File: src/rtl/irq_pending_latch_if.sv
// Request/acknowledge bundle between the interrupt source side and irq_pending_latch.
// master drives requests, mask and acknowledges; slave is the latch itself.
interface irq_pending_latch_if;
    logic [3:0] req_in;
    logic [3:0] mask;
    logic       ack;
    logic [1:0] ack_idx;
    logic       ovr_clr;
    logic [3:0] pend;
    logic       irq;
    logic [3:0] overrun;

    modport master (
        output req_in, mask, ack, ack_idx, ovr_clr,
        input  pend, irq, overrun
    );

    modport slave (
        input  req_in, mask, ack, ack_idx, ovr_clr,
        output pend, irq, overrun
    );
endinterface

File: src/rtl/irq_pending_latch.sv
// Four-channel interrupt front end: synchronize, edge-detect, hold pending until acked by index.
// Define IRQ_OVERRUN_EN to build the sticky per-channel overrun flags and their ovr_clr logic.
module irq_pending_latch #(
    parameter int SYNC_STAGES = 2
) (
    input  logic           clk,
    input  logic           rst_n,
    irq_pending_latch_if.slave bus
);

    logic [3:0] sync_q [SYNC_STAGES];
    logic [3:0] prev_q;
    logic [3:0] pnd_q;
    logic [3:0] pnd_d;
    logic [3:0] rise;
    logic [3:0] ack_hit;

    always_ff @(posedge clk or negedge rst_n) begin
        if (!rst_n) begin
            for (int s = 0; s < SYNC_STAGES; s++) begin
                sync_q[s] <= 4'b0000;
            end
            prev_q <= 4'b0000;
        end else begin
            sync_q[0] <= bus.req_in;
            for (int s = 1; s < SYNC_STAGES; s++) begin
                sync_q[s] <= sync_q[s-1];
            end
            prev_q <= sync_q[SYNC_STAGES-1];
        end
    end

    // A new event beats a same-cycle acknowledge of the same channel.
    always_comb begin
        rise    = sync_q[SYNC_STAGES-1] & ~prev_q;
        ack_hit = 4'b0000;
        if (bus.ack) begin
            ack_hit = 4'b0001 << bus.ack_idx;
        end
        pnd_d = rise | (pnd_q & ~ack_hit);
    end

    always_ff @(posedge clk or negedge rst_n) begin
        if (!rst_n) begin
            pnd_q <= 4'b0000;
        end else begin
            pnd_q <= pnd_d;
        end
    end

    assign bus.pend = pnd_q & bus.mask;
    assign bus.irq  = |(pnd_q & bus.mask);

`ifdef IRQ_OVERRUN_EN
    logic [3:0] ovr_q;
    logic [3:0] ovr_set;
    logic [3:0] ovr_d;

    // A fresh overrun survives a same-cycle clear.
    always_comb begin
        ovr_set = rise & pnd_q & ~ack_hit;
        if (bus.ovr_clr) begin
            ovr_d = ovr_set;
        end else begin
            ovr_d = ovr_q | ovr_set;
        end
    end

    always_ff @(posedge clk or negedge rst_n) begin
        if (!rst_n) begin
            ovr_q <= 4'b0000;
        end else begin
            ovr_q <= ovr_d;
        end
    end

    assign bus.overrun = ovr_q;
`else
    logic unused_ovr_clr;
    assign unused_ovr_clr = bus.ovr_clr;
    assign bus.overrun    = 4'b0000;
`endif

endmodule
File: src/flat_wrapper.sv
// flat-port wrapper written by rule: the top's interface ports become plain ports
module irq_pending_latch_flat 
#(
    parameter int SYNC_STAGES = 2
)
  (clk, rst_n, bus_req_in, bus_mask, bus_ack, bus_ack_idx, bus_ovr_clr, bus_pend, bus_irq, bus_overrun);
  irq_pending_latch_if bus_i ();
  input  logic clk;
  input  logic rst_n;
  input wire logic [$bits(bus_i.req_in)-1:0] bus_req_in;
  input wire logic [$bits(bus_i.mask)-1:0] bus_mask;
  input wire logic [$bits(bus_i.ack)-1:0] bus_ack;
  input wire logic [$bits(bus_i.ack_idx)-1:0] bus_ack_idx;
  input wire logic [$bits(bus_i.ovr_clr)-1:0] bus_ovr_clr;
  output wire logic [$bits(bus_i.pend)-1:0] bus_pend;
  output wire logic [$bits(bus_i.irq)-1:0] bus_irq;
  output wire logic [$bits(bus_i.overrun)-1:0] bus_overrun;
  assign bus_i.req_in = bus_req_in;
  assign bus_i.mask = bus_mask;
  assign bus_i.ack = bus_ack;
  assign bus_i.ack_idx = bus_ack_idx;
  assign bus_i.ovr_clr = bus_ovr_clr;
  assign bus_pend = bus_i.pend;
  assign bus_irq = bus_i.irq;
  assign bus_overrun = bus_i.overrun;
  irq_pending_latch #(.SYNC_STAGES(SYNC_STAGES)) u_core (.clk(clk), .rst_n(rst_n), .bus(bus_i));
endmodule
File: config.mk
export PLATFORM = asap7
export DESIGN_NAME = irq_pending_latch_flat
export DESIGN_NICKNAME = d
export VERILOG_FILES = /design/src/rtl/irq_pending_latch_if.sv /design/src/rtl/irq_pending_latch.sv /design/src/flat_wrapper.sv
export SDC_FILE = /design/constraint.sdc
export NUM_CORES = 1
export LEC_CHECK = 0
export BUFFER_PORTS_ARGS = -buffer_cell BUFx2_ASAP7_75t_R
export CAP_MARGIN = 20
export CORE_UTILIZATION = 50
export CORNER = TC
export CTS_BUF_LIST = BUFx4_ASAP7_75t_R BUFx8_ASAP7_75t_R
export CTS_CLUSTER_SIZE = 24
export DETAILED_ROUTE_END_ITERATION = 12
export GPL_ROUTABILITY_DRIVEN = 0
export HOLD_SLACK_MARGIN = 3.0
export PLACE_DENSITY = 0.79
export SYNTH_ARGS = -nofsm -noshare
export SYNTH_HDL_FRONTEND = slang
export SYNTH_SLANG_ARGS = --single-unit
export TNS_END_PERCENT = 20
File: constraint.sdc
# times in ps, capacitances in fF
create_clock -name clk -period 425 [get_ports clk]
set_clock_uncertainty 10 [all_clocks]
set_input_delay 63.75 -clock clk [delete_from_list [all_inputs] [get_ports clk]]
set_output_delay 63.75 -clock clk [all_outputs]
set_load 1 [all_outputs]
File: asap7_excerpts/config.mk
# Excerpt of asap7/config.mk
# The design's config.mk overrides what is set with ?=.
export DONT_USE_CELLS          = *x1p*_ASAP7* *xp*_ASAP7*
export DONT_USE_CELLS          += SDF* ICG*
export IO_PLACER_H             ?= M4
export IO_PLACER_V             ?= M5
export PLACE_DENSITY ?= 0.60
export MIN_ROUTING_LAYER       ?= M2
export MIN_CLK_ROUTING_LAYER   ?= M4
export MAX_ROUTING_LAYER       ?= M7
File: asap7_excerpts/tech.lef
# Excerpt of asap7/lef/asap7_tech_1x_201209.lef
LAYER M1
  TYPE ROUTING ;
  DIRECTION VERTICAL ;
  PITCH 0.036 ;
  WIDTH 0.018 ;
END M1
LAYER M2
  TYPE ROUTING ;
  DIRECTION HORIZONTAL ;
  WIDTH 0.018 ;
  PITCH 0.045 0.036 ;
END M2
LAYER M3
  TYPE ROUTING ;
  DIRECTION VERTICAL ;
  PITCH 0.036 ;
  WIDTH 0.018 ;
END M3
LAYER M4
  TYPE ROUTING ;
  DIRECTION HORIZONTAL ;
  PITCH 0.048 ;
  WIDTH 0.024 ;
END M4
LAYER M5
  TYPE ROUTING ;
  DIRECTION VERTICAL ;
  PITCH 0.048 ;
  WIDTH 0.024 ;
END M5
LAYER M6
  TYPE ROUTING ;
  DIRECTION HORIZONTAL ;
  PITCH 0.064 ;
  WIDTH 0.032 ;
END M6
LAYER M7
  TYPE ROUTING ;
  DIRECTION VERTICAL ;
  PITCH 0.064 ;
  WIDTH 0.032 ;
  TYPE ROUTING ;
  DIRECTION VERTICAL ;
END M7
# Excerpt of asap7/lef/asap7sc7p5t_28_R_1x_220121a.lef
SITE asap7sc7p5t
  CLASS CORE ;
  SIZE 0.054 BY 0.270 ;
END asap7sc7p5t
File: asap7_excerpts/setRC.tcl
# Excerpt of asap7/setRC.tcl
# Resistance in kohm and capacitance in fF, per um of wire. Final timing uses extracted values instead.
set_layer_rc -layer M2 -resistance 4.62311E-02 -capacitance 1.84542E-01
set_layer_rc -layer M3 -resistance 3.63251E-02 -capacitance 1.53955E-01
set_layer_rc -layer M4 -resistance 2.03083E-02 -capacitance 1.89434E-01
set_layer_rc -layer M5 -resistance 1.93005E-02 -capacitance 1.71593E-01
set_layer_rc -layer M6 -resistance 1.18619E-02 -capacitance 1.76146E-01
set_layer_rc -layer M7 -resistance 1.25311E-02 -capacitance 1.47030E-01
set_wire_rc -signal -resistance 3.23151E-02 -capacitance 1.73323E-01
set_wire_rc -clock -resistance 5.13971E-02 -capacitance 1.44549E-01
File: asap7_excerpts/cells.lib
/* An excerpt, not the whole library; the values are those that the flow read. Cells: for some kinds
   of gate, the type with the most total area after synthesis of run 1. It also covers part of the
   worst setup path after layout of run 1. Delay tables are given for some arcs of that path, cut to
   the rows and columns near its slews and loads. Units and nominal conditions, the same in each
   file, are given once. Other cells, attributes and tables are omitted. */
/* asap7/lib/NLDM/asap7sc7p5t_AO_RVT_TT_nldm_211120.lib.gz */
library (asap7sc7p5t_AO_RVT_TT_nldm_211120) {
  delay_model : table_lookup;
  capacitive_load_unit (1,ff);
  leakage_power_unit : "1pW";
  time_unit : "1ps";
  voltage_unit : "1V";
  nom_temperature : 25;
  nom_voltage : 0.7;
  operating_conditions (PVT_0P7V_25C) {
    process : 1;
    temperature : 25;
    voltage : 0.7;
  }
  cell (AO22x1_ASAP7_75t_R) {
    area : 0.13122;
    leakage_power () {
      value : 109.675;
    }
    pin (Y) {
      direction : output;
      function : "(A1 * A2) + (B1 * B2)";
    }
    pin (A1) {
      direction : input;
      capacitance : 0.373286;
    }
    pin (A2) {
      direction : input;
      capacitance : 0.408576;
    }
    pin (B1) {
      direction : input;
      capacitance : 0.396932;
    }
    pin (B2) {
      direction : input;
      capacitance : 0.423442;
    }
  }
}
/* asap7/lib/NLDM/asap7sc7p5t_INVBUF_RVT_TT_nldm_220122.lib.gz */
library (asap7sc7p5t_INVBUF_RVT_TT_nldm_211120) {
  lu_table_template (delay_template_7x7_x1) {
    variable_1 : input_net_transition;
    variable_2 : total_output_net_capacitance;
  }
  cell (BUFx2_ASAP7_75t_R) {
    area : 0.0729;
    leakage_power () {
      value : 136.426;
    }
    pin (Y) {
      direction : output;
      function : "A";
      timing () {
        related_pin : "A";
        timing_sense : positive_unate;
        timing_type : combinational;
        cell_fall (delay_template_7x7_x1) {
          index_1 ("10, 20");
          index_2 ("1.44, 2.88");
          values ( \
            "20.1543, 23.2247", \
            "23.8343, 26.8191" \
          );
        }
      }
    }
    pin (A) {
      direction : input;
      capacitance : 0.534279;
    }
  }
  cell (INVx1_ASAP7_75t_R) {
    area : 0.04374;
    leakage_power () {
      value : 51.1588;
    }
    pin (Y) {
      direction : output;
      function : "!A";
    }
    pin (A) {
      direction : input;
      capacitance : 0.619928;
    }
  }
  cell (INVx2_ASAP7_75t_R) {
    area : 0.05832;
    pin (Y) {
      direction : output;
      function : "!A";
      timing () {
        related_pin : "A";
        timing_sense : negative_unate;
        timing_type : combinational;
        cell_fall (delay_template_7x7_x1) {
          index_1 ("20, 40");
          index_2 ("1.44, 2.88");
          values ( \
            "9.59509, 12.9774", \
            "12.5998, 17.2747" \
          );
        }
      }
    }
    pin (A) {
      direction : input;
      capacitance : 1.19281;
    }
  }
}
/* asap7/lib/NLDM/asap7sc7p5t_SEQ_RVT_TT_nldm_220123.lib */
library (asap7sc7p5t_SEQ_RVT_TT_nldm_220123) {
  lu_table_template (delay_template_7x7) {
    variable_1 : input_net_transition;
    variable_2 : total_output_net_capacitance;
  }
  cell (DFFASRHQNx1_ASAP7_75t_R) {
    area : 0.37908;
    leakage_power () {
      value : 288.555;
    }
    pin (QN) {
      direction : output;
      function : "IQN";
      timing () {
        related_pin : "CLK";
        timing_sense : non_unate;
        timing_type : rising_edge;
        cell_rise (delay_template_7x7) {
          index_1 ("10, 20");
          index_2 ("0.72, 1.44");
          values ( \
            "53.0107, 58.1956", \
            "56.3661, 61.5683" \
          );
        }
      }
    }
    pin (CLK) {
      direction : input;
      capacitance : 0.462899;
    }
    pin (D) {
      direction : input;
      capacitance : 0.561679;
    }
    pin (RESETN) {
      direction : input;
      capacitance : 0.73979;
    }
    pin (SETN) {
      direction : input;
      capacitance : 1.07945;
    }
    ff (IQN,IQNN) {
      clear : "!SETN";
      clocked_on : "CLK";
      next_state : "!D";
      preset : "!RESETN";
    }
  }
}
/* asap7/lib/NLDM/asap7sc7p5t_SIMPLE_RVT_TT_nldm_211120.lib.gz */
library (asap7sc7p5t_SIMPLE_RVT_TT_nldm_211120) {
  lu_table_template (delay_template_7x7_x1) {
    variable_1 : input_net_transition;
    variable_2 : total_output_net_capacitance;
  }
  cell (AND2x4_ASAP7_75t_R) {
    area : 0.1458;
    leakage_power () {
      value : 299.573;
    }
    pin (Y) {
      direction : output;
      function : "(A * B)";
      timing () {
        related_pin : "B";
        timing_sense : positive_unate;
        timing_type : combinational;
        cell_fall (delay_template_7x7_x1) {
          index_1 ("10, 20, 40");
          index_2 ("2.88, 5.76");
          values ( \
            "19.9531, 23.0185", \
            "23.5853, 26.6441", \
            "29.9107, 33.0329" \
          );
        }
      }
    }
    pin (A) {
      direction : input;
      capacitance : 1.02282;
    }
    pin (B) {
      direction : input;
      capacitance : 0.986417;
    }
  }
  cell (OR4x1_ASAP7_75t_R) {
    area : 0.10206;
    pin (Y) {
      direction : output;
      function : "(A) + (B) + (C) + (D)";
      timing () {
        related_pin : "B";
        timing_sense : positive_unate;
        timing_type : combinational;
        cell_fall (delay_template_7x7_x1) {
          index_1 ("5, 10");
          index_2 ("0.72, 1.44");
          values ( \
            "34.338, 38.4063", \
            "35.3552, 39.434" \
          );
        }
      }
    }
    pin (A) {
      direction : input;
      capacitance : 0.596175;
    }
    pin (B) {
      direction : input;
      capacitance : 0.551855;
    }
    pin (C) {
      direction : input;
      capacitance : 0.547777;
    }
    pin (D) {
      direction : input;
      capacitance : 0.567232;
    }
  }
}
Use of the excerpt's cells after synthesis of run 1

Cells by type:

| cell type                    | number | total area (um2) |
|---|---|---|
| DFFASRHQNx1                  | 16     | 6.065 |
| AND2x4                       | 4      | 0.583 |
| INVx1                        | 12     | 0.525 |
| AO22x1                       | 3      | 0.394 |
| BUFx2                        | 4      | 0.292 |
| INVx2                        | 3      | 0.175 |
| OR4x1                        | 1      | 0.102 |
| types not in the excerpt (5) | 7      | 0.598 |
| total                        | 50     | 8.733 |

Cell delays on the worst setup path of the routed design of run 1

Extracted parasitics: loads include the wires, and delays are computed at the effective capacitance, not at the whole load.

Path kind: reg2out
Clock arrival at the launching flip-flop: 49.8 ps

Arc by arc:

| cell type   | timing arc | edge in and out | wire delay to the input (ps) | input slew (ps) | fanout | output load (fF) | cell delay (ps) |
|---|---|---|---|---|---|---|---|
| DFFASRHQNx1 | CLK -> QN  | rise -> rise    | 0.0                          | 18.7            | 1      | 1.23             | 59.6 |
| INVx2       | A -> Y     | rise -> fall    | 0.1                          | 24.0            | 3      | 2.58             | 13.0 |
| AND2x4      | B -> Y     | fall -> fall    | 0.2                          | 14.5            | 2      | 1.31             | 19.9 |
| OR4x1       | B -> Y     | fall -> fall    | 0.1                          | 7.1             | 1      | 0.57             | 33.9 |
| BUFx2       | A -> Y     | fall -> fall    | 0.0                          | 12.6            | 1      | 1.31             | 20.8 |

Data arrival time: 197.4 ps
Data required time: 351.2 ps
Path slack: 153.8 ps

==> results list, run 1 <==
- Count of buffers inserted at the top-level ports: 17
- The number of cells on the worst reg-to-reg path is 3.
- In this run the worst path has a maximum fanout of 3.
* Vertical die dimension: approximately 6.2 um
- Die Outline Area: 38.2 um2
- Iter 0 DRT Violations: 12
- Global-route wire length before repair: 205 um
- The critical path in this run is classified as reg -> out.
* Root cell of the clock tree: BUFx4_ASAP7_75t_R
- Clock Pin Slew Worst Setup and Hold Paths: 19 ps
- Total Routing Usage GR: 0.0475
* Worst-case headroom to the max-slew limit: 0.784
- Worst path buffer plus inverter count: 2
* Max-cap violations: 0
- Routed wire per std cell: between 1 and 1.5 um
- Summing internal, switching and leakage power gives approximately 87 uW.
- STA puts the critical path data required time at 351 ps.
- The slowest stage of the critical path belongs to the cell DFFASRHQNx1_ASAP7_75t_R.
- After routing, the total negative slack on setup checks comes to 0 ps.
- Clk sinks: 16
- At the later pin of the worst-skew pair, clock insertion delay measures 50 ps.
- Top-level port count: 23
- Maximum frequency from static timing analysis: between 3000 and 4000 MHz
- Vias per inst: 4.29
* DRT antenna net count: 0
- Counting the buffers created by CTS gives 3.
- The via count of the first global-routing pass is 495.
- Cell family with most CP delay: flip-flops
* Num rows: 15
- Static power due to leakage: 0.00685 uW
* Post-route non-filler standard cell count: 119
- The final count of pins violating max slew came to 0.
- Drt drc: 0
- Number of storage elements in the synthesis netlist: 16
- The worst register-to-register path ends at u_core.pnd_q[3].
- Pin count of the biggest net entering global routing: 17
- Measured along the x axis, the die boundary spans 6.18 um.
- Global routing usage on M4: 0.0386
- For this run, global-route usage on M3 was measured as 0.0892.
- The wire-length estimate of the detail-placed layout is 109 um.
* GRT overflow: 0
* CP startpoint kind: flop
- Of the available clock period, the critical path in the final layout requires 0.638.
* Share of final-layout standard cells stronger than drive strength 1: 0.371
* Number of instances in the synthesized netlist: 50
* Drt first pass iters: 2
- Worst Setup End Kind: primary output
- Yosys synthesis warning count: 1
- Total instance count after detailed placement: 111
* Most used routing layer in global routing: M3
- The floorplan step defined a core boundary enclosing 16.6 um2.
* Tightest hold margin: between 7 and 8 ps
- Number of antenna cells inserted: 0
- CTS built an H-tree with a depth of 1.
- Utilization after layout: 0.729
- Cells along the critical path: INVx2 > AND2x4 > OR4x1 > BUFx2
- Relative to the synthesized area, the layout overhead comes to 38.7%.
- TritonCTS built the clock tree.
* Peak ir drop on the vdd network: around 1.7 mV
- In this run the cell area of the synthesized design comes to 8.73 um2.
- The number of different library cells used by synthesis comes to 12.
- At the worst endpoint, the arrival time is just under 200 ps.
- Summed over all layers, the routed wires come to 132 um.
- The routed design could run at a clock period as short as 271 ps.
* Worst reg2reg setup slack: 280 ps
- The run finished with clean final reports.
- Power spread over the standard cell area amounts to 7170 mW/mm2.
* Unrepaired setup endpoints after global routing: false
- Of the synthesized area, sequential elements account for 0.694.
- The number of hold-slack violations in the final timing report is 0.
- Net total in the final layout: roughly 100
- For this configuration, the core starts out at a cell density of 0.525.
- Slowest cell delay on critical path: 60 ps
- Averaged over all synthesized cells, the footprint is 0.175 um2.
* Setup violators final: 0
* Launch instance of the worst register-to-register path: u_core.pnd_q[3]
* Class of the tightest hold or removal check: in -> async
* Global Route M2 Usage: 0.0855
- Buffers inserted during post-CTS setup optimization: 0
* Routed via count: 511
- No sink is reached through more buffers than the 2 on the longest clock path.
* Transition time at the pin with the least slew margin: approximately 70 ps
## timing repair
item                                   CTS  global route
endpoints found under the hold margin    0             4
hold buffers                             0             4
resized for setup                        0             0
## cells in the final DEF, fill, tap and decap left out, drive strengths merged
| cell type | instances |
|---|---|
| OR3 | 3 |
| TIELO | 4 |
| OR4 | 1 |
| AO22 | 3 |
| DFFASRHQN | 16 |
| OA21 | 1 |
| AND2 | 4 |
| TIEHI | 16 |
| AO221 | 1 |
| INV | 15 |
| BUF | 25 |
## through the flow
stage          setup slack, ps  cell area, um2
2_1_floorplan              231            9.52
3_3_place_gp               196            11.3
3_5_place_dp               195            11.3
4_1_cts                    153            11.8
5_1_grt                    149            12.1
6_report                   154            12.1
## final cells by class
class	count	area, um2
clock buffers	4	0.481
fillers	95	4.51
inverters	15	0.700
multi-input cells	13	1.59
flip-flops and latches	16	6.07
well taps	30	0.875
tie cells	20	0.875
repair buffers	21	1.53
## report_power, final
group	switching [uW]	internal, uW
sequential	0.965	39.2
combinational	6.28	6.41
clock	13.5	20.6
total	20.7	66.1
## worst max-delay path by stage
stage	start	endpoint	slack, ps	cells past startpoint
6_report	u_core.pnd_q[3]	bus_irq	154	4
5_1_grt	u_core.pnd_q[3]	bus_irq	149	4
4_1_cts	u_core.pnd_q[3]	bus_irq	153	4
3_5_place_dp	bus_mask[1]	bus_irq	195	4
3_3_place_gp	bus_mask[1]	bus_irq	196	4
2_1_floorplan	u_core.pnd_q[1]	bus_irq	231	3
## cells in the mapped netlist
library cell	instances	share of area
BUFx2_ASAP7_75t_R	4	0.033
AND2x4_ASAP7_75t_R	4	0.067
TIEHIx1_ASAP7_75t_R	1	0.0050
OA21x2_ASAP7_75t_R	1	0.012
OR4x1_ASAP7_75t_R	1	0.012
AO22x1_ASAP7_75t_R	3	0.045
AO221x1_ASAP7_75t_R	1	0.017
OR3x1_ASAP7_75t_R	3	0.030
TIELOx1_ASAP7_75t_R	1	0.0050
INVx2_ASAP7_75t_R	3	0.020
DFFASRHQNx1_ASAP7_75t_R	16	0.69
INVx1_ASAP7_75t_R	12	0.060
## logic make-up after synthesis
| group | Yosys count | synth area share |
|---|---|---|
| other cells | 2 | 0.0100 |
| flops | 16 | 0.694 |
| buf+inv | 19 | 0.114 |
| simple gates | 8 | 0.109 |
| compound gates | 5 | 0.0735 |
## metal layers
layer / vias up / wire length, um
M1: 201 / -
M2: 266 / 38
M3: 35 / 66
M4: 9 / 23
M5: 0 / 4
M6: 0 / 0
M7: - / 0
## registers in the layout (all words and copies together), names as in the netlist
signal	count
u_core.prev_q	4
u_core.sync_q	8
u_core.pnd_q	4
(Power assumes the default switching activity.)
==> run 2, diff against run 1 <==
- ABC_AREA: default -> 1
- CORE_UTILIZATION: 50 -> 47
- PLACE_DENSITY: 0.79 -> 0.77
- clock period: 425 -> 230 ps (I/O delays scaled with it)
==> results list, run 2 <==
* Area fraction of the dominant cell type after synthesis: 0.635
* Global-route wire length before repair: about 220 um
* Leading cell types in the layout, fill and taps excluded: 27 x BUFx2_ASAP7_75t_R, 16 x DFFASRHQNx1_ASAP7_75t_R, 16 x TIEHIx1_ASAP7_75t_R
* Worst-case headroom to the max-slew limit: 0.789
- Drt first pass iters: 2
- After synthesis, the share of flip-flops with an asynchronous set or reset is 1.00.
* Total power draw: 155 uW
- Final critical delay including setup and external delays: 230 ps
- Final hold violation count: 0
- Most used flip-flop cell after synthesis: DFFASRHQNx1_ASAP7_75t_R
- Number of storage elements in the synthesis netlist: 16
- Total power density per cell area: 11300 mW/mm2
- Counting cells, the worst reg-to-reg path comes to 5.
* Total instance count after detailed placement: 119
* Die Outline Area: 42.3 um2
- Vias per inst: 3.99
- Worst reg2reg setup slack: a little over 70 ps
* Final number of max-transition violations: 0
* Minimum setup slack in the final design: 0.231 ps
- Syn Area/Cell: between 0.15 and 0.2 um2
- DRT antenna net count: 0
- Across every metal layer, demand over resource in global routing totals 0.0423.
* Setup violators final: 0
* Root cell of the clock tree: BUFx4_ASAP7_75t_R
* Clock network fraction of total power: 0.297
* Drt drc: 0
- Largest area contributor in the netlist: DFFASRHQNx1_ASAP7_75t_R
* Combinational share of power: 0.213
- The synthesized netlist occupies a cell area of 9.55 um2.
* Worst Path Max Fanout: 2
- Class of the tightest hold or removal check: in -> reg
- Cell with the most instances after synthesis: DFFASRHQNx1_ASAP7_75t_R
- Type of the worst setup path: reg -> out
- Largest cells by area after synthesis: DFFASRHQNx1_ASAP7_75t_R 64%, NAND2x1_ASAP7_75t_R 6.4%, NOR2x2_ASAP7_75t_R 6.1%
- H-Tree Level Count: 1
- Entering global routing, the biggest net connects 17 pins.
- Via count of the first global-routing pass: 567
- Data on the critical path is required at its endpoint by 186 ps.
- STA classifies the critical path endpoint as a primary output.
- The startpoint identified for the worst register-to-register timing path is u_core.pnd_q[3].
* HPWL after DPL: 101 um
* Synth top cells by count: 16 x DFFASRHQNx1_ASAP7_75t_R, 10 x INVx1_ASAP7_75t_R, 7 x NAND2x1_ASAP7_75t_R
* Number of buffers on the longest clock path: 2
- Commonest non-fill, non-tap cell in the layout: BUFx2_ASAP7_75t_R
- The die is 6.51 um tall.
* Number of buffers inserted during clock tree synthesis: 3
* Worst slack after detailed placement: roughly 49 ps
- Post-synthesis cell type count: 13
- Sequential share of the synthesized area: 0.635
* Share of final-layout standard cells stronger than drive strength 1: 0.438
* Effective utilization at floorplan: 0.499
- The worst setup path is launched from a flop.
- Iter 0 DRT Violations: 2
- The die is around 6.5 um wide.
- The register with the most flip-flops in the layout has 8 of them.
* Count of buffers inserted at the top-level ports: 17
- Summed over all failing endpoints, the final setup total negative slack is 0 ps.
- Num rows: 16
- Across all layers, the routed design uses 547 vias.
- Clock Pin Slew Worst Setup and Hold Paths: roughly 18 ps
- Dividing the final minimum period by the clock period gives 0.999.
- Max-cap violations: 0
- NetSw: ~42 uW
- The internal power of the cells totals 113 uW.
- STA puts the critical path data arrival time at between 150 and 200 ps.
* Yosys synthesis warning count: 1
* Peak ir drop on the vdd network: 3.07 mV
- Unrepaired setup endpoints after global routing: true
* Post-route non-filler standard cell count: between 100 and 150
* Worst reg2reg endpoint: u_core.pnd_q[3]
- After technology mapping, the gate count stands at 56.
- The run finished with clean final reports.
* Layout area overhead: 43.4%
- Register containing the most flip-flops in the final layout: u_core.sync_q
- TritonCTS clock tree: done
- At the end of the flow the core is filled with cells to 0.716.
- Post-detailed-routing wire length: 127 um
- After detailed routing, the average wire length per cell comes to 0.927 um.
- Transition time at the pin with the least slew margin: about 67 ps
- Number of antenna cells inserted: 0
- Worst Min Path Start: bus_ack_idx[1]
- Of the total power, the share spent switching nets is 0.273.
* Core box area: ~19 um2
- The worst hold path passes through 3 cells.
- Maximum frequency from static timing analysis: 4350 MHz
* Static power due to leakage: 0.00807 uW
* Clk sinks: 16
- 23 I/O pins were placed.
- Endpoint, Worst Hold: u_core.pnd_q[1]
* Registers with the highest flip-flop counts: u_core.sync_q (8), u_core.pnd_q (4), u_core.prev_q (4)
- Net total in the final layout: 121
* Power share of the sequential group: 0.490
- Clock latency on the worst-skew pair, taken at its later pin, is 49 ps.
- GRT overflow: 0
==> run 2: changes by cell type after synthesis, moves of 2 or more <==
| cell | delta |
|---|---|
| NAND2x1_ASAP7_75t_R | +7 |
| AND2x4_ASAP7_75t_R | -2 |
| NOR2x2_ASAP7_75t_R | +4 |
| NOR3x1_ASAP7_75t_R | +2 |
| OR3x1_ASAP7_75t_R | -3 |
| AO22x1_ASAP7_75t_R | -3 |
| INVx1_ASAP7_75t_R | -2 |
| OAI21x1_ASAP7_75t_R | +4 |
==> run 2: cells by family after synthesis <==
logic type,share of synthesized area
compound gates,0.0489
buf+inv,0.102
flops,0.635
other cells,0.00916
simple gates,0.205
==> run 2: timing repair <==
| item | CTS | global route |
|---|---|---|
| gates resized for setup | 1 | 0 |
| setup buffers | 2 | 2 |
| pin swaps | 2 | 0 |
| setup endpoints to repair | 1 | 1 |
| hold buffers | 11 | 0 |
| endpoints found under the hold margin | 21 | 0 |
==> run 2: power groups by stage <==
stage / combinational, uW / clock [uW] / sequential [uW]
floorplan: 18.1 / 0 / 77.4
global placement: 25.9 / 0 / 77.6
detailed placement: 26.3 / 0 / 77.6
CTS: 31.3 / 47.0 / 76.0
global route: 34.8 / 49.7 / 76.1
finish: 33.0 / 46.0 / 75.8
==> run 2: area by class of cell <==
type | instances | area (um2)
sequential | 16 | 6.07
fill | 109 | 5.44
multi-input combinational | 20 | 2.42
timing repair buffer | 32 | 2.41
tap | 32 | 0.933
tie | 20 | 0.875
inverter | 14 | 0.685
clock buffer | 3 | 0.306
==> run 2: worst max-delay path, stage by stage (launching register included) <==
cell	delay [ps]
DFFASRHQNx1_ASAP7_75t_R	65
INVx3_ASAP7_75t_R	12
AND2x4_ASAP7_75t_R	21
NOR2x2_ASAP7_75t_R	11
NAND2x2_ASAP7_75t_R	10
BUFx3_ASAP7_75t_R	17
==> run 2: how the worst max path moves through the flow <==
stage	from	endpoint	slack, ps	depth (start not counted)
6_report	u_core.pnd_q[3]	bus_irq	0.2	5
5_1_grt	u_core.pnd_q[3]	bus_irq	-6	5
4_1_cts	u_core.pnd_q[3]	bus_irq	-0.4	5
3_5_place_dp	u_core.pnd_q[3]	bus_irq	49	5
3_3_place_gp	u_core.pnd_q[3]	bus_irq	50	5
2_1_floorplan	u_core.pnd_q[3]	bus_irq	69	4
==> run 2: routing by layer <==
layer | GRT usage | vias to the layer above | wire length, um
M2 | 0.0806 | 280 | 44
M7 | 0 | - | 0
M5 | 0.0256 | 0 | 6
M1 | - | 232 | -
M4 | 0.0270 | 8 | 17
M3 | 0.0775 | 27 | 58
M6 | 0 | 0 | 0
==> run 2: metrics by stage <==
stage                     hold WS (ps)  cell area, um2
after global routing              4.87            13.7
after detailed placement          30.0            12.2
after floorplan                   3.34            10.3
after global placement            29.9            12.2
after CTS                         5.41            13.5
final                             5.53            13.7
==> run 3, diff against run 2 <==
--- a/config.mk
+++ b/config.mk
@@ -8,5 +8,4 @@
 export ABC_AREA = 1
 export BUFFER_PORTS_ARGS = -buffer_cell BUFx2_ASAP7_75t_R
-export CAP_MARGIN = 20
 export CORE_UTILIZATION = 47
 export CORNER = TC
==> constraint.sdc (replaced) <==
# times in ps, capacitances in fF
create_clock -name clk -period 230 [get_ports clk]
set_clock_uncertainty 10 [all_clocks]
set_input_delay 23 -clock clk [delete_from_list [all_inputs] [get_ports clk]]
set_output_delay 23 -clock clk [all_outputs]
set_load 1 [all_outputs]
==> results list, run 3 (same netlist as run 2, synthesis figures left out) <==
- From left edge to right edge, the die measures 6.51 um.
- In this run the tool buffered the top-level ports with 17 buffer cells.
- More flip-flops sit in one register than any other, and that register is u_core.sync_q.
- The setup path with the least slack is of type reg -> out.
* Share of final-layout standard cells stronger than drive strength 1: 0.464
- Layout area overhead: 46.4%
- In the final layout, the registers with the most flip-flops are u_core.sync_q (8), u_core.pnd_q (4), u_core.prev_q (4).
- After global routing the overflow that remains totals 0.
- Unrepaired setup endpoints after global routing: false
* Routed M2 length: roughly 49 um
- The worst hold path belongs to the class in -> reg.
- Length in cells of the worst reg-to-reg path: 4
- Final number of max-transition violations: 0
- After detailed routing, the number of vias per cell comes to 3.98.
* Filler instances: 103
- Detailed routing inserted a total of 565 vias.
* Minimum setup slack in the final design: 6.15 ps
* Setup violators final: 0
* Clk sinks: 16
- Global-route wire length before repair: 241 um
- Max-cap violations in this run came to 0.
- Final critical delay including setup and external delays: 224 ps
- IR analysis of the VDD net gives a maximum drop of around 3.7 mV.
- The detailed router finished its first iteration with 12 violations.
- Number of antenna cells inserted: 0
* Total Routing Usage GR: 0.0468
- Post-CTS Resized: 0
- Prior to clock tree synthesis, the placed netlist has a worst setup slack of between 60 and 70 ps.
- Pin count of the biggest net entering global routing: 17
- In the finished design, the share of the clock period the worst path needs comes to 0.973.
* Clock insertion delay at the later pin of the skew report: 49 ps
- Req. time, crit path: 197 ps
- The run finished with clean final reports.
- CP startpoint kind: flop
* Transition time at the pin with the least slew margin: 66.7 ps
- Vertical die dimension: 6.51 um
* Die Outline Area: approximately 42 um2
- Post-detailed-routing wire length: 138 um
- Routed length on M3: 65 um
- Buffers inserted during post-CTS setup optimization: 0
- Number of buffers on the longest clock path: 2
- In the layout the commonest cells are 37 x BUFx2_ASAP7_75t_R, 16 x DFFASRHQNx1_ASAP7_75t_R, 16 x TIEHIx1_ASAP7_75t_R.
* TritonCTS clock tree: done
* DRT antenna net count: 0
- Effective utilization at floorplan: 0.499
- Worst-case headroom to the max-slew limit: 0.791
* Top-level port count: 23
- After detailed routing, the average wire length per cell comes to 0.972 um.
* Num rows: 16
* Number of buffers inserted during clock tree synthesis: 3
* Core box area: 19.1 um2
* Commonest non-fill, non-tap cell in the layout: BUFx2_ASAP7_75t_R
- Based on the critical path, the design can be clocked at up to 4470 MHz.
* Drt drc: 0
* Highest Signal Layer: M5
- Via count of the first global-routing pass: 601
* Arrival @ worst endpoint: 191 ps
- In this run the clock root is driven by a BUFx4_ASAP7_75t_R.
- M4 wirelength from detailed routing: 15 um
- Clock Pin Slew Worst Setup and Hold Paths: 18 ps
- The pre-antenna-repair detailed-routing pass consisted of 2 iterations.
- Dividing total power by cell area gives a power density of 11000 mW/mm2.
* Worst Path Max Fanout: 2
* H-Tree Level Count: 1
* HPWL after DPL: 101 um
- Net total in the final layout: roughly 130
- Final hold violation count: 0
* Largest register FFs: 8
- The analysis attributes to cell leakage a power of 0.00817 uW.
- Setup total negative slack on the finished layout was measured at 0 ps.
- The worst setup path is captured at a primary output.
- Hold path depth: 4
==> run 3: cell count changes in the layout (fill, tap and decap cells not counted) <==
| cell | change |
|---|---|
| BUFx2_ASAP7_75t_R | +10 |
| BUFx3_ASAP7_75t_R | -5 |
==> run 3: where the power goes <==
part | leakage (uW) | switching [uW] | internal, uW
registers | 0.00294 | 3.27 | 72.7
clock network | 0.000358 | 22.5 | 23.6
logic | 0.00487 | 16.8 | 15.5
==> run 3: area by class of cell <==
class	instances	area [um2]	area share
Tie cell	20	0.875	0.0626
Sequential cell	16	6.07	0.434
Inverter	14	0.685	0.0490
Clock buffer	3	0.306	0.0219
Timing Repair Buffer	37	2.70	0.193
Tap cell	32	0.933	0.0667
Multi-Input combinational cell	20	2.42	0.173
==> run 3: timing repair <==
action	4_1_cts	5_1_grt
endpoints found under the setup margin	0	0
hold endpoints to repair	24	0
hold buffers	20	0
==> run 3: worst paths after layout <==
kind / endpoint / startpoint / slack (ps)
max: bus_irq / u_core.pnd_q[3] / 6
min in group asynchronous: u_core.sync_q[4] / rst_n / 13
max reg2reg: u_core.pnd_q[2] / u_core.pnd_q[2] / 87
min reg2reg: u_core.sync_q[0] / u_core.sync_q[4] / 37
max in group asynchronous: u_core.pnd_q[3] / rst_n / 177
min: u_core.pnd_q[1] / bus_ack_idx[1] / 12
==> run 3: through the flow <==
step | utilization | instances | cell area (um2) | total power [uW] | hold WS (ps)
after CTS | 0.731 | 142 | 14.0 | 155 | 11.4
after global placement | 0.639 | 119 | 12.2 | 103 | 18.4
after detailed placement | 0.639 | 119 | 12.2 | 104 | 18.5
after floorplan | - | 74 | 10.3 | 95.5 | -8.16
final | 0.731 | 142 | 14.0 | 154 | 11.9
after global routing | 0.731 | 142 | 14.0 | 160 | 12.2
==> run 3: per-layer routing <==
layer	track usage	vias to the layer above
M6	0	0
M2	0.0890	286
M1	-	242
M7	0	-
M4	0.0240	8
M5	0.0277	0
M3	0.0912	29
==> run 3: critical path, cell delays in order, from the launching register on <==
cell and delay (ps):
DFFASRHQNx1_ASAP7_75t_R 65, INVx3_ASAP7_75t_R 14, AND2x4_ASAP7_75t_R 22, NOR2x2_ASAP7_75t_R 11, NAND2x2_ASAP7_75t_R 12, BUFx2_ASAP7_75t_R 19
